<file path="config.mk">
export PLATFORM = asap7
export DESIGN_NAME = pipe_ctrl
export DESIGN_NICKNAME = d
export VERILOG_FILES = /design/src/rtl/pipe_ctrl_pkg.sv /design/src/rtl/pipe_ctrl_perf_cnt.sv /design/src/rtl/pipe_ctrl.sv
export SDC_FILE = /design/constraint.sdc
export NUM_CORES = 1
export LEC_CHECK = 0
export BUFFER_PORTS_ARGS = -buffer_cell BUFx2_ASAP7_75t_R
export CORE_AREA = 1 1 13.6 10.7
export CORNER = BC
export CTS_CLUSTER_SIZE = 25
export DETAILED_ROUTE_END_ITERATION = 16
export DIE_AREA = 0 0 14.6 11.7
export PLACE_DENSITY_LB_ADDON = 0.15
export SYNTH_ARGS = -nofsm -noshare
export SYNTH_HDL_FRONTEND = slang
export SYNTH_SLANG_ARGS = --single-unit
</file>
<file path="constraint.sdc">
# times in ps, capacitances in fF
create_clock -name clk -period 200 [get_ports clk]
set_input_delay 20 -clock clk [delete_from_list [all_inputs] [get_ports clk]]
set_output_delay 20 -clock clk [all_outputs]
set_load 1 [all_outputs]
</file>
<file path="src/rtl/pipe_ctrl_pkg.sv">
// Shared state encoding and next-PC select codes for the 3-stage pipeline sequencer.
package pipe_ctrl_pkg;

  typedef enum logic [1:0] {
    ST_BOOT  = 2'b00,
    ST_RUN   = 2'b01,
    ST_REDIR = 2'b10,
    ST_MISS  = 2'b11
  } state_e;

  localparam logic [1:0] PC_SEL_PLUS4 = 2'b00;
  localparam logic [1:0] PC_SEL_BR    = 2'b01;
  localparam logic [1:0] PC_SEL_JALR  = 2'b10;
  localparam logic [1:0] PC_SEL_RST   = 2'b11;

endpackage

</file>
<file path="src/rtl/pipe_ctrl_perf_cnt.sv">
// Free-running cycle counter and retired-instruction counter read by the CSR path.
module perf_cnt #(
  parameter int CNT_W = 32
) (
  input  logic             clk,
  input  logic             reset,
  input  logic             i_cyc_en,
  input  logic             i_ret_en,
  output logic [CNT_W-1:0] o_cycle_cnt,
  output logic [CNT_W-1:0] o_instret
);

  logic [CNT_W-1:0] r_cycle;
  logic [CNT_W-1:0] r_instret;

  always_ff @(posedge clk) begin
    if (reset) begin
      r_cycle   <= '0;
      r_instret <= '0;
    end else begin
      if (i_cyc_en) r_cycle   <= r_cycle + CNT_W'(1);
      if (i_ret_en) r_instret <= r_instret + CNT_W'(1);
    end
  end

  assign o_cycle_cnt = r_cycle;
  assign o_instret   = r_instret;

endmodule

</file>
<file path="src/rtl/pipe_ctrl.sv">
// Pipeline sequencer: stage enables, bubbles and next-PC select for IF / ID-EX / WB,
// covering boot, redirect flush, load-use stall and data-memory miss freeze.
module pipe_ctrl
  import pipe_ctrl_pkg::*;
#(
  parameter int CNT_W = 32
) (
  input  logic             clk,
  input  logic             reset,
  input  logic             icache_stall_i,
  input  logic             dcache_stall_i,
  input  logic             ex_valid_i,
  input  logic             ex_is_jal_i,
  input  logic             ex_is_jalr_i,
  input  logic             ex_is_branch_i,
  input  logic             ex_br_taken_i,
  input  logic             ex_is_load_i,
  input  logic [4:0]       ex_rd_i,
  input  logic [4:0]       id_rs1_i,
  input  logic [4:0]       id_rs2_i,
  input  logic             id_uses_rs1_i,
  input  logic             id_uses_rs2_i,
  input  logic             wb_valid_i,
  output logic [1:0]       pc_sel_o,
  output logic             if_en_o,
  output logic             ex_en_o,
  output logic             ex_bubble_o,
  output logic             wb_bubble_o,
  output logic [1:0]       state_o,
  output logic [CNT_W-1:0] cycle_cnt_o,
  output logic [CNT_W-1:0] instret_o
);

  state_e r_state;
  state_e w_next_state;
  logic   r_ret_redir;
  logic   w_next_ret_redir;
  logic   w_redirect;
  logic   w_load_use;

  assign w_redirect = ex_valid_i &
                      (ex_is_jal_i | ex_is_jalr_i | (ex_is_branch_i & ex_br_taken_i));

  assign w_load_use = ex_valid_i & ex_is_load_i & (ex_rd_i != 5'd0) &
                      ((id_uses_rs1_i & (id_rs1_i == ex_rd_i)) |
                       (id_uses_rs2_i & (id_rs2_i == ex_rd_i)));

  always_ff @(posedge clk) begin
    if (reset) begin
      r_state     <= ST_BOOT;
      r_ret_redir <= 1'b0;
    end else begin
      r_state     <= w_next_state;
      r_ret_redir <= w_next_ret_redir;
    end
  end

  always_comb begin
    w_next_state     = r_state;
    w_next_ret_redir = r_ret_redir;
    pc_sel_o         = PC_SEL_PLUS4;
    if_en_o          = 1'b0;
    ex_en_o          = 1'b0;
    ex_bubble_o      = 1'b0;
    wb_bubble_o      = 1'b0;

    case (r_state)
      ST_BOOT: begin
        pc_sel_o    = PC_SEL_RST;
        if_en_o     = ~icache_stall_i;
        ex_en_o     = 1'b1;
        ex_bubble_o = 1'b1;
        wb_bubble_o = 1'b1;
        if (!icache_stall_i) w_next_state = ST_RUN;
      end

      ST_RUN: begin
        if (dcache_stall_i) begin
          w_next_ret_redir = 1'b0;
          w_next_state     = ST_MISS;
        end else if (icache_stall_i && w_redirect) begin
          // Hold the redirecting instruction in EX until the fetch side can follow it.
          wb_bubble_o = 1'b1;
        end else if (icache_stall_i) begin
          ex_en_o     = 1'b1;
          ex_bubble_o = 1'b1;
        end else if (w_redirect) begin
          pc_sel_o     = ex_is_jalr_i ? PC_SEL_JALR : PC_SEL_BR;
          if_en_o      = 1'b1;
          ex_en_o      = 1'b1;
          ex_bubble_o  = 1'b1;
          w_next_state = ST_REDIR;
        end else if (w_load_use) begin
          ex_en_o     = 1'b1;
          ex_bubble_o = 1'b1;
        end else begin
          if_en_o = 1'b1;
          ex_en_o = 1'b1;
        end
      end

      ST_REDIR: begin
        // Squash the wrong-path fetch issued alongside the redirect.
        if (dcache_stall_i) begin
          w_next_ret_redir = 1'b1;
          w_next_state     = ST_MISS;
        end else begin
          if_en_o     = ~icache_stall_i;
          ex_en_o     = 1'b1;
          ex_bubble_o = 1'b1;
          if (!icache_stall_i) w_next_state = ST_RUN;
        end
      end

      ST_MISS: begin
        if (!dcache_stall_i) w_next_state = r_ret_redir ? ST_REDIR : ST_RUN;
      end
    endcase

    if (reset) begin
      pc_sel_o    = PC_SEL_RST;
      if_en_o     = 1'b0;
      ex_en_o     = 1'b0;
      ex_bubble_o = 1'b1;
      wb_bubble_o = 1'b1;
    end
  end

  assign state_o = r_state;

  perf_cnt #(
    .CNT_W(CNT_W)
  ) u_perf_cnt (
    .clk         (clk),
    .reset       (reset),
    .i_cyc_en    (1'b1),
    .i_ret_en    (wb_valid_i & ~dcache_stall_i),
    .o_cycle_cnt (cycle_cnt_o),
    .o_instret   (instret_o)
  );

endmodule

</file>
==> results of run 1 <==
[where the power goes]
group | total (mW) | leakage, nW | internal [mW] | switching, mW
combinational | 0.106 | 38.2 | 0.0593 | 0.0462
sequential | 0.514 | 11.1 | 0.510 | 0.00430
clock | 0.414 | 1.59 | 0.237 | 0.177
[worst max-delay path, cell delays in order, from the launching register on]
cell and delay [ps]:
DFFHQNx2 51, INVx2 13, NAND2x2 8, AO221x1 25, AND2x2 17, AO221x1 22
BUFx3 14
[through the flow]
stage	power [mW]	TNS (ps)	util, %
after global routing	1.06	-90.6	58.5
final	1.03	-26.5	58.5
after detailed placement	0.630	-135	55.6
after CTS	1.04	-54.9	58.1
after global placement	0.630	-83.9	55.6
after floorplan	0.595	-205	-
[sequential cells by signal (all words and copies together), names as in the netlist]
register	cells
state_o	2
u_perf_cnt.o_cycle_cnt	32
u_perf_cnt.o_instret	32
r_ret_redir	1
[area by class of cell]
class,count,area (µm²),area share [%]
flip-flops and latches,67,19.6,28.2
repair buffers,175,14.2,20.6
well taps,70,2.04,2.95
clock buffers,14,1.90,2.74
inverters,77,3.38,4.88
multi-input cells,265,28.1,40.6
[worst paths after layout]
kind	from	to
setup / recovery	state_o[1]	ex_bubble_o
hold / removal	reset	r_ret_redir
setup reg to reg	u_perf_cnt.o_instret[1]	u_perf_cnt.o_instret[14]
hold reg to reg	u_perf_cnt.o_cycle_cnt[30]	u_perf_cnt.o_cycle_cnt[30]
[synthesized netlist by cell type]
cell type | instances | area share [%]
OAI22x1 | 1 | 0.28
DFFHQNx1 | 67 | 37
AO31x2 | 3 | 1.3
INVx1 | 77 | 6.4
NAND2x1 | 18 | 3.0
AO221x1 | 2 | 0.56
AND5x1 | 3 | 0.67
AND4x1 | 3 | 0.59
XNOR2x2 | 22 | 6.7
MAJx2 | 1 | 0.25
BUFx6f | 1 | 0.28
OR3x1 | 30 | 5.0
XOR2x2 | 1 | 0.31
BUFx3 | 1 | 0.17
AND2x2 | 21 | 3.5
OR5x1 | 13 | 2.9
AOI211x1 | 2 | 0.67
AND3x1 | 37 | 6.2
OA21x2 | 5 | 0.98
OR4x2 | 2 | 0.45
OR2x2 | 17 | 2.8
BUFx2 | 18 | 2.5
NOR3x1 | 2 | 0.61
AND3x2 | 3 | 0.59
OA211x2 | 4 | 0.89
AO21x1 | 14 | 2.3
NOR2x1 | 8 | 1.3
OA31x2 | 1 | 0.42
OAI21x1 | 24 | 5.3
AOI21x1 | 7 | 1.6
OR4x1 | 20 | 3.9
[layer usage]
metal,wire [µm],vias up,share of wire (%),global-route usage [%]
M7,0,-,0,0
M6,0,0,0,0
M5,49,0,4.5,2.65
M4,120,55,11,4.52
M3,483,240,44,14.9
M2,447,2176,41,17.5
M1,-,1774,-,-
[kinds of logic (layout without fill, tap and decap cells)]
logic type                 count (synthesis)  in the layout
AOI/OAI and AO/OA                         63             63
xor gates and xnor gates                  23             23
adders and majority gates                  1              1
buffers and inverters                     97            266
DFF                                       67             67
and+or+nand+nor                          177            178
[cells in the final DEF, fill, tap and decap left out, types with 6 or more instances in the layout]
cell type / n
AO21x1: 14
OR2x2: 17
XNOR2x2: 22
DFFHQNx1: 66
OR4x1: 19
BUFx3: 72
OR3x1: 29
INVx1: 76
OR5x1: 13
AOI21x1: 7
AND2x2: 20
BUFx6f: 6
NAND2x1: 17
AND3x1: 37
NOR2x1: 8
OAI21x1: 24
BUFx2: 98
BUFx4: 9
[what timing repair did]
action	in CTS	in global routing
gates cloned	1	0
setup endpoints to repair	20	22
setup buffers	7	7
hold buffers	1	0
hold endpoints to repair	1	0
resized for setup	8	4
pin swaps	14	15
==> results_dict.tcl, run 1 <==
set metrics [dict create \
    outcome "finished, violations left" \
    failed_checks "negative setup slack" \
    pre_cts_ws_ps -11.3 \
    synth_comb_area_leader "simple AND/OR/NAND/NOR gates" \
    yosys.area_share.simple_pct 31.6 \
    grt_usage_pct 8.05 \
    ff2ff_setup_slack_ps -2 \
    fin_hold_ws_ps 3.50 \
    cts-buffers-inserted 9 \
    peakVddDrop_uv 5350 \
    avgSynthCellArea_um2 0.122 \
    layout.cells.non_filler 668 \
    dp_hpwl_um 858 \
    drc 0 \
    reg2reg_depth 6 \
    io_pins 100 \
    holdPathStages 3 \
    rows 35 \
    syn_area_um2 52.3 \
    hold_class "in2reg" \
    wl_per_cell_um 1.65 \
    cts.sinks 67 \
    cp.required_ps 180 \
    critPathMaxFanout 5 \
    cts_tree "done" \
    path_class "reg2out" \
    synthAdderAreaFrac_pct 0.251 \
    power_leakage_nw 50.9 \
    ys_types 31 \
    vias 4245 \
    drv_cap 0 \
    hold_viol 0 \
    via_per_inst 6.35 \
    drtIter0Drc 57 \
    timing.slew.headroom_pct 70.8 \
    ys_seq_area_share_pct 37.3 \
    period_share_pct 109 \
    firstDrtPassIters 3 \
    clkTransAtPathRegs_ps 16 \
    synth_compound_area_share_pct 14.4 \
    ys_ff_latch 67 \
    rsz0062_at_grt "yes" \
    routed_wl_um 1100 \
    tightest_slew_ps 93.5 \
    drtAntennaViolNets 0 \
    synth_xor_area_share_pct 7.05 \
    netlist_instances 428 \
    h-tree-depth 3 \
    period_minus_slack_ps 217 \
    clk_root_buffer_cell "BUFx4" \
    cts_max_path_buffers 2 \
    start_kind "flip-flop" \
    final_area_um2 69.3 \
    die_area_um2 171 \
    fill_cells 674 \
    die_w_um 14.6 \
    grt_max_degree 21 \
    slew_viol_final 0 \
    syn_to_final_growth_pct 32.3 \
    placed_cells 640 \
    layout_setup_ws_ps -17.2 \
    max_freq_mhz 4600 \
    place.gp.congestion 0.543 \
    coreArea_um2 118 \
    initial_utilization_pct 44.2 \
    drive_gt1_share_pct 46.0 \
    antenna_cells 0 \
    grt_overflow_total 0 \
    syn-num-nets 456 \
    grt_pass1_wl_um 1790 \
    fin_skew_ps 2.94 \
    p_per_area_mw_per_mm2 14900 \
    yosys_warnings 1 \
    cp.arrival_ps 197 \
    dpl_cell_area_um2 65.9 \
    setup_viol_count_final 5 \
    end_kind "output port" \
    grt_pass1_vias 4105 \
    clock_latency_ps 46 \
    die_h_um 11.7 \
    nets 623 \
    io_buffers 99 \
]
(Power assumes the default switching activity.)
==> run 2: changes to the inputs <==
--- a/config.mk
+++ b/config.mk
@@ -11,6 +11,8 @@
 export CTS_CLUSTER_SIZE = 25
 export DETAILED_ROUTE_END_ITERATION = 16
 export DIE_AREA = 0 0 14.6 11.7
+export GPL_TIMING_DRIVEN = 0
+export MAX_ROUTING_LAYER = M5
 export PLACE_DENSITY_LB_ADDON = 0.15
 export SYNTH_ARGS = -nofsm -noshare
 export SYNTH_HDL_FRONTEND = slang
==> constraint.sdc (replaced) <==
# times in ps, capacitances in fF
create_clock -name clk -period 180 [get_ports clk]
set_input_delay 18 -clock clk [delete_from_list [all_inputs] [get_ports clk]]
set_output_delay 18 -clock clk [all_outputs]
set_load 1 [all_outputs]
==> results_dict.tcl, run 2 (same netlist as run 1, synthesis figures left out) <==
set metrics [dict create \
    layout_common_cells "BUFx2 (108), INVx1 (73), DFFHQNx1 (63)" \
    drtAntennaViolNets 0 \
    antenna_cells 0 \
    ff2ff_setup_slack_ps -30 \
    drive_gt1_share_pct 47.0 \
    rows 35 \
    slew_viol_final 0 \
    end_kind "output port" \
    reg2reg_depth 6 \
    grt_max_degree 13 \
    rsz0062_at_grt "yes" \
    layout_setup_ws_ps -37.2 \
    worstReg2RegStart "u_perf_cnt.o_cycle_cnt[4]" \
    routed_wl_um 1120 \
    path_class "reg2out" \
    timing.slew.headroom_pct 85.6 \
    hold_class "in2reg" \
    cts-buffers-inserted 9 \
    nets 614 \
    grt_overflow_total 0 \
    cp.required_ps 162 \
    cts_max_path_buffers 2 \
    place.gp.congestion 0.605 \
    dp_hpwl_um 812 \
    firstDrtPassIters 3 \
    grt_pass1_vias 4037 \
    dr_wl_m4_um 100 \
    h-tree-depth 3 \
    via_per_inst 6.36 \
    period_minus_slack_ps 217 \
    clkTransAtPathRegs_ps 17 \
    io_pins 100 \
    reg2reg_to "u_perf_cnt.o_cycle_cnt[20]" \
    die_w_um 14.6 \
    drtIter0Drc 81 \
    clock_latency_ps 47 \
    top_layer_used "M5" \
    outcome "finished, violations left" \
    setup_viol_count_final 54 \
    clk_root_buffer_cell "BUFx4" \
    finalPower_mw 1.17 \
    initial_utilization_pct 44.2 \
    grt_pass1_wl_um 1800 \
    io_buffers 97 \
    peakVddDrop_uv 4920 \
    power_leakage_nw 51.4 \
    die_h_um 11.7 \
    tightest_slew_ps 46.0 \
    coreArea_um2 118 \
    cp.arrival_ps 199 \
    placed_cells 595 \
    drv_cap 0 \
    failed_checks "negative setup slack" \
    p_per_area_mw_per_mm2 16700 \
    critPathMaxFanout 6 \
    cts_tree "done" \
    fin_skew_ps 3.42 \
    layout_commonest_cell "BUFx2" \
    wl_per_cell_um 1.70 \
    wl_m3_um 500 \
    crit_chain "AND2x2 > AO221x1 > AND2x2 > AO221x1 > BUFx3" \
    worst_setup_path_endpoint "ex_bubble_o" \
    drc 0 \
    max_freq_mhz 4600 \
    syn_to_final_growth_pct 33.1 \
    start_kind "flip-flop" \
    period_share_pct 121 \
    layout.cells.non_filler 661 \
    die_area_um2 171 \
    wl_m2_um 486 \
    grt_usage_pct 10.4 \
    cpMaxStageDelayCell "DFFHQNx2" \
    hold_viol 0 \
    hold_start "dcache_stall_i" \
    worstSetupStartpoint "state_o[1]" \
    cts.sinks 67 \
    vias 4206 \
    max_stage_delay_ps 54 \
    fin_setup_tns_ps -957 \
]
[run 2: final cells by class]
cell class | count | area (µm²)
Buffer | 19 | 1.76
Multi-Input combinational cell | 264 | 28.6
Tap cell | 70 | 2.04
Sequential cell | 67 | 19.6
Clock inverter | 4 | 0.350
Clock buffer | 12 | 1.66
Inverter | 77 | 3.47
Fill cell | 671 | 48.7
Timing Repair Buffer | 148 | 12.2
[run 2: repair_timing]
action / in CTS / in global routing
hold buffers: 3 / 0
gates resized for setup: 33 / 11
setup buffers: 35 / 14
gates cloned: 0 / 0
pin swaps: 20 / 19
endpoints found under the setup margin: 54 / 57
hold endpoints to repair: 7 / 0
[run 2: layer usage]
metal | global-route usage, % | vias up
M4 | 3.66 | 49
M2 | 19.2 | 2195
M7 | - | -
M6 | - | 0
M3 | 14.3 | 207
M5 | 2.23 | 0
M1 | - | 1755
[run 2: power breakdown]
group	switching [mW]	leakage, nW	internal [mW]
clock	0.222	1.67	0.252
sequential	0.00494	11.2	0.566
combinational	0.0540	38.5	0.0676
total	0.281	51.4	0.885
[run 2: worst max-delay path: cells and delay by family, from the launching register on]
kind / cells / cell delay (ps)
flops: 1 / 54
compound gates: 2 / 48
simple gates: 2 / 37
buf+inv: 1 / 14
[run 2: worst min path at each step]
stage / endpoint / slack, ps / cells after the start
floorplan: u_perf_cnt.o_instret[0] / 32 / 2
global placement: u_perf_cnt.o_cycle_cnt[30] / 39 / 1
detailed placement: u_perf_cnt.o_cycle_cnt[30] / 39 / 1
CTS: r_ret_redir / 0.5 / 3
global route: r_ret_redir / 1 / 3
finish: r_ret_redir / 2 / 3
[run 2: stage by stage]
step           util [%]  hold slack (ps)  area [µm²]  setup slack [ps]
6_report           58.8             2.06        69.7             -37.2
5_1_grt            58.8             1.08        69.7             -43.3
4_1_cts            57.6            0.490        68.1             -37.8
3_5_place_dp       52.1             38.9        61.7             -56.0
3_3_place_gp       52.1             38.8        61.7             -56.5
2_1_floorplan         -             32.0        52.6             -44.4
==> run 3: changes to the inputs <==
--- a/config.mk
+++ b/config.mk
@@ -5,15 +5,16 @@
 export SDC_FILE = /design/constraint.sdc
 export NUM_CORES = 1
 export LEC_CHECK = 0
-export BUFFER_PORTS_ARGS = -buffer_cell BUFx2_ASAP7_75t_R
 export CORE_AREA = 1 1 13.6 10.7
 export CORNER = BC
 export CTS_CLUSTER_SIZE = 25
 export DETAILED_ROUTE_END_ITERATION = 16
 export DIE_AREA = 0 0 14.6 11.7
+export DONT_BUFFER_PORTS = 1
 export GPL_TIMING_DRIVEN = 0
 export MAX_ROUTING_LAYER = M5
 export PLACE_DENSITY_LB_ADDON = 0.15
 export SYNTH_ARGS = -nofsm -noshare
 export SYNTH_HDL_FRONTEND = slang
 export SYNTH_SLANG_ARGS = --single-unit
+export TNS_END_PERCENT = 1
==> results_dict.tcl, run 3 (same netlist as run 1, synthesis figures left out) <==
set metrics [dict create \
    drtAntennaViolNets 0 \
    setup_viol_count_final 51 \
    cp.depth 5 \
    wl_per_cell_um 1.96 \
    routed_wl_um 1050 \
    cts_max_path_buffers 2 \
    drv_cap 0 \
    fin_skew_ps 3.25 \
    nets 490 \
    via_per_inst 7.01 \
    dp_hpwl_um 785 \
    drc 0 \
    end_kind "output port" \
    placed_cells 498 \
    clkTransAtPathRegs_ps 18 \
    io_pins 100 \
    vias 3752 \
    layout_common_cells "INVx1 (76), DFFHQNx1 (62), AND3x1 (37)" \
    pre_cts_ws_ps -55.7 \
    max_stage_delay_ps 48 \
    layout_commonest_cell "INVx1" \
    worstReg2RegStart "u_perf_cnt.o_instret[20]" \
    period_minus_slack_ps 212 \
    cts-buffers-inserted 9 \
    hold_start "wb_valid_i" \
    coreArea_um2 118 \
    syn_to_final_growth_pct 12.9 \
    cp.arrival_ps 194 \
    cp.required_ps 162 \
    grt_usage_pct 9.86 \
    crit_chain "BUFx6f > AND3x1 > AO221x1 > AND2x2 > AO221x1" \
    layout_setup_ws_ps -32.3 \
    hold_class "in2reg" \
    initial_utilization_pct 44.2 \
    min_to "u_perf_cnt.o_instret[6]" \
    drtIter0Drc 75 \
    place.gp.congestion 0.569 \
    max_freq_mhz 4710 \
    clk_root_buffer_cell "BUFx4" \
    peakVddDrop_uv 5050 \
    p_per_area_mw_per_mm2 19400 \
    reg2reg_depth 6 \
    holdPathStages 3 \
    critPathBufInv 1 \
    cts_tree "done" \
    die_area_um2 171 \
    critPathMaxFanout 4 \
    layout.cells.non_filler 535 \
    grt_max_degree 12 \
    fill_cells 649 \
    firstDrtPassIters 4 \
    start_kind "flip-flop" \
    die_w_um 14.6 \
    path_class "reg2out" \
    critical-path-top-delay-family "compound AO/OA/AOI/OAI gates" \
    tightest_slew_ps 54.3 \
    hold_viol 0 \
    clock_latency_ps 46 \
    grt_pass1_vias 3535 \
    grt_overflow_total 0 \
    antenna_cells 0 \
    power_leakage_nw 39.5 \
    rsz0062_at_grt "yes" \
    timing.slew.headroom_pct 83.0 \
    h-tree-depth 3 \
    cpMaxStageDelayCell "DFFHQNx2" \
    grt_pass1_wl_um 1650 \
    drive_gt1_share_pct 31.8 \
    rows 35 \
    cts.sinks 67 \
    ff2ff_setup_slack_ps -30 \
    cpMostUsedCell "AO221x1" \
    outcome "finished, violations left" \
    die_h_um 11.7 \
    failed_checks "negative setup slack" \
    slew_viol_final 0 \
    period_share_pct 118 \
    reg2reg_to "u_perf_cnt.o_instret[29]" \
    io_buffers 0 \
]
==> run 3: cell types whose count changed in the layout (fill, tap and decap cells not counted), moves of 3 or more <==
| cell | previous run | this run |
|---|---|---|
| BUFx6f | 15 | 8 |
| BUFx3 | 44 | 18 |
| INVx1 | 73 | 76 |
| BUFx2 | 108 | 17 |
==> run 3: stage by stage <==
stage | utilization, % | hold WS, ps | instance area (µm²) | power, mW | setup TNS, ps
2_1_floorplan | - | 31.9 | 52.3 | 0.661 | -1258
3_3_place_gp | 45.9 | 32.4 | 54.4 | 0.669 | -1746
3_5_place_dp | 45.9 | 32.5 | 54.4 | 0.670 | -1771
4_1_cts | 49.9 | 1.40 | 59.1 | 1.15 | -764
5_1_grt | 49.9 | 1.76 | 59.1 | 1.17 | -1003
6_report | 49.9 | 3.12 | 59.1 | 1.14 | -742
==> run 3: timing repair <==
| action | 4_1_cts | 5_1_grt |
|---|---|---|
| setup buffers | 19 | 0 |
| resized for setup | 23 | 1 |
| pin swaps | 35 | 5 |
| endpoints found under the hold margin | 8 | 0 |
| setup endpoints to repair | 52 | 51 |
| hold buffers | 5 | 0 |
==> run 3: worst max path at each step <==
stage / startpoint / endpoint
after global routing: state_o[1] / ex_bubble_o
after detailed placement: u_perf_cnt.o_cycle_cnt[4] / u_perf_cnt.o_cycle_cnt[20]
final: state_o[1] / ex_bubble_o
after global placement: u_perf_cnt.o_cycle_cnt[4] / u_perf_cnt.o_cycle_cnt[20]
after floorplan: u_perf_cnt.o_cycle_cnt[4] / u_perf_cnt.o_cycle_cnt[20]
after CTS: state_o[1] / ex_bubble_o
==> run 3: layout make-up <==
class                           instances  area (µm²)  share of cell area (%)
Buffer                                 19        1.78                    3.01
Clock buffer                           12        1.82                    3.08
Clock inverter                          2       0.175                   0.296
Inverter                               77        3.38                    5.72
Multi-Input combinational cell        264        28.1                    47.5
Sequential cell                        67        19.6                    33.2
Tap cell                               70        2.04                    3.45
Timing Repair Buffer                   24        2.20                    3.73
==> run 3: worst min-delay path, cell delays in order <==
cell and delay (ps):
AND5x1 17, AO21x1 16, AND3x1 12
==> run 3: power by group <==
part / switching (mW) / internal, mW / total (mW)
Sequential: 0.00434 / 0.566 / 0.570
Clock: 0.208 / 0.275 / 0.482
Combinational: 0.0434 / 0.0474 / 0.0908
Total: 0.255 / 0.888 / 1.14
==> run 3: layer usage <==
metal	vias to the layer above	routed length [µm]	GRT usage [%]	share of wire (%)
M7	-	0	-	0
M6	0	0	-	0
M5	0	54	2.38	5.2
M4	63	99	4.03	9.4
M3	204	462	14.1	44
M2	1980	431	16.7	41
M1	1505	-	-	-
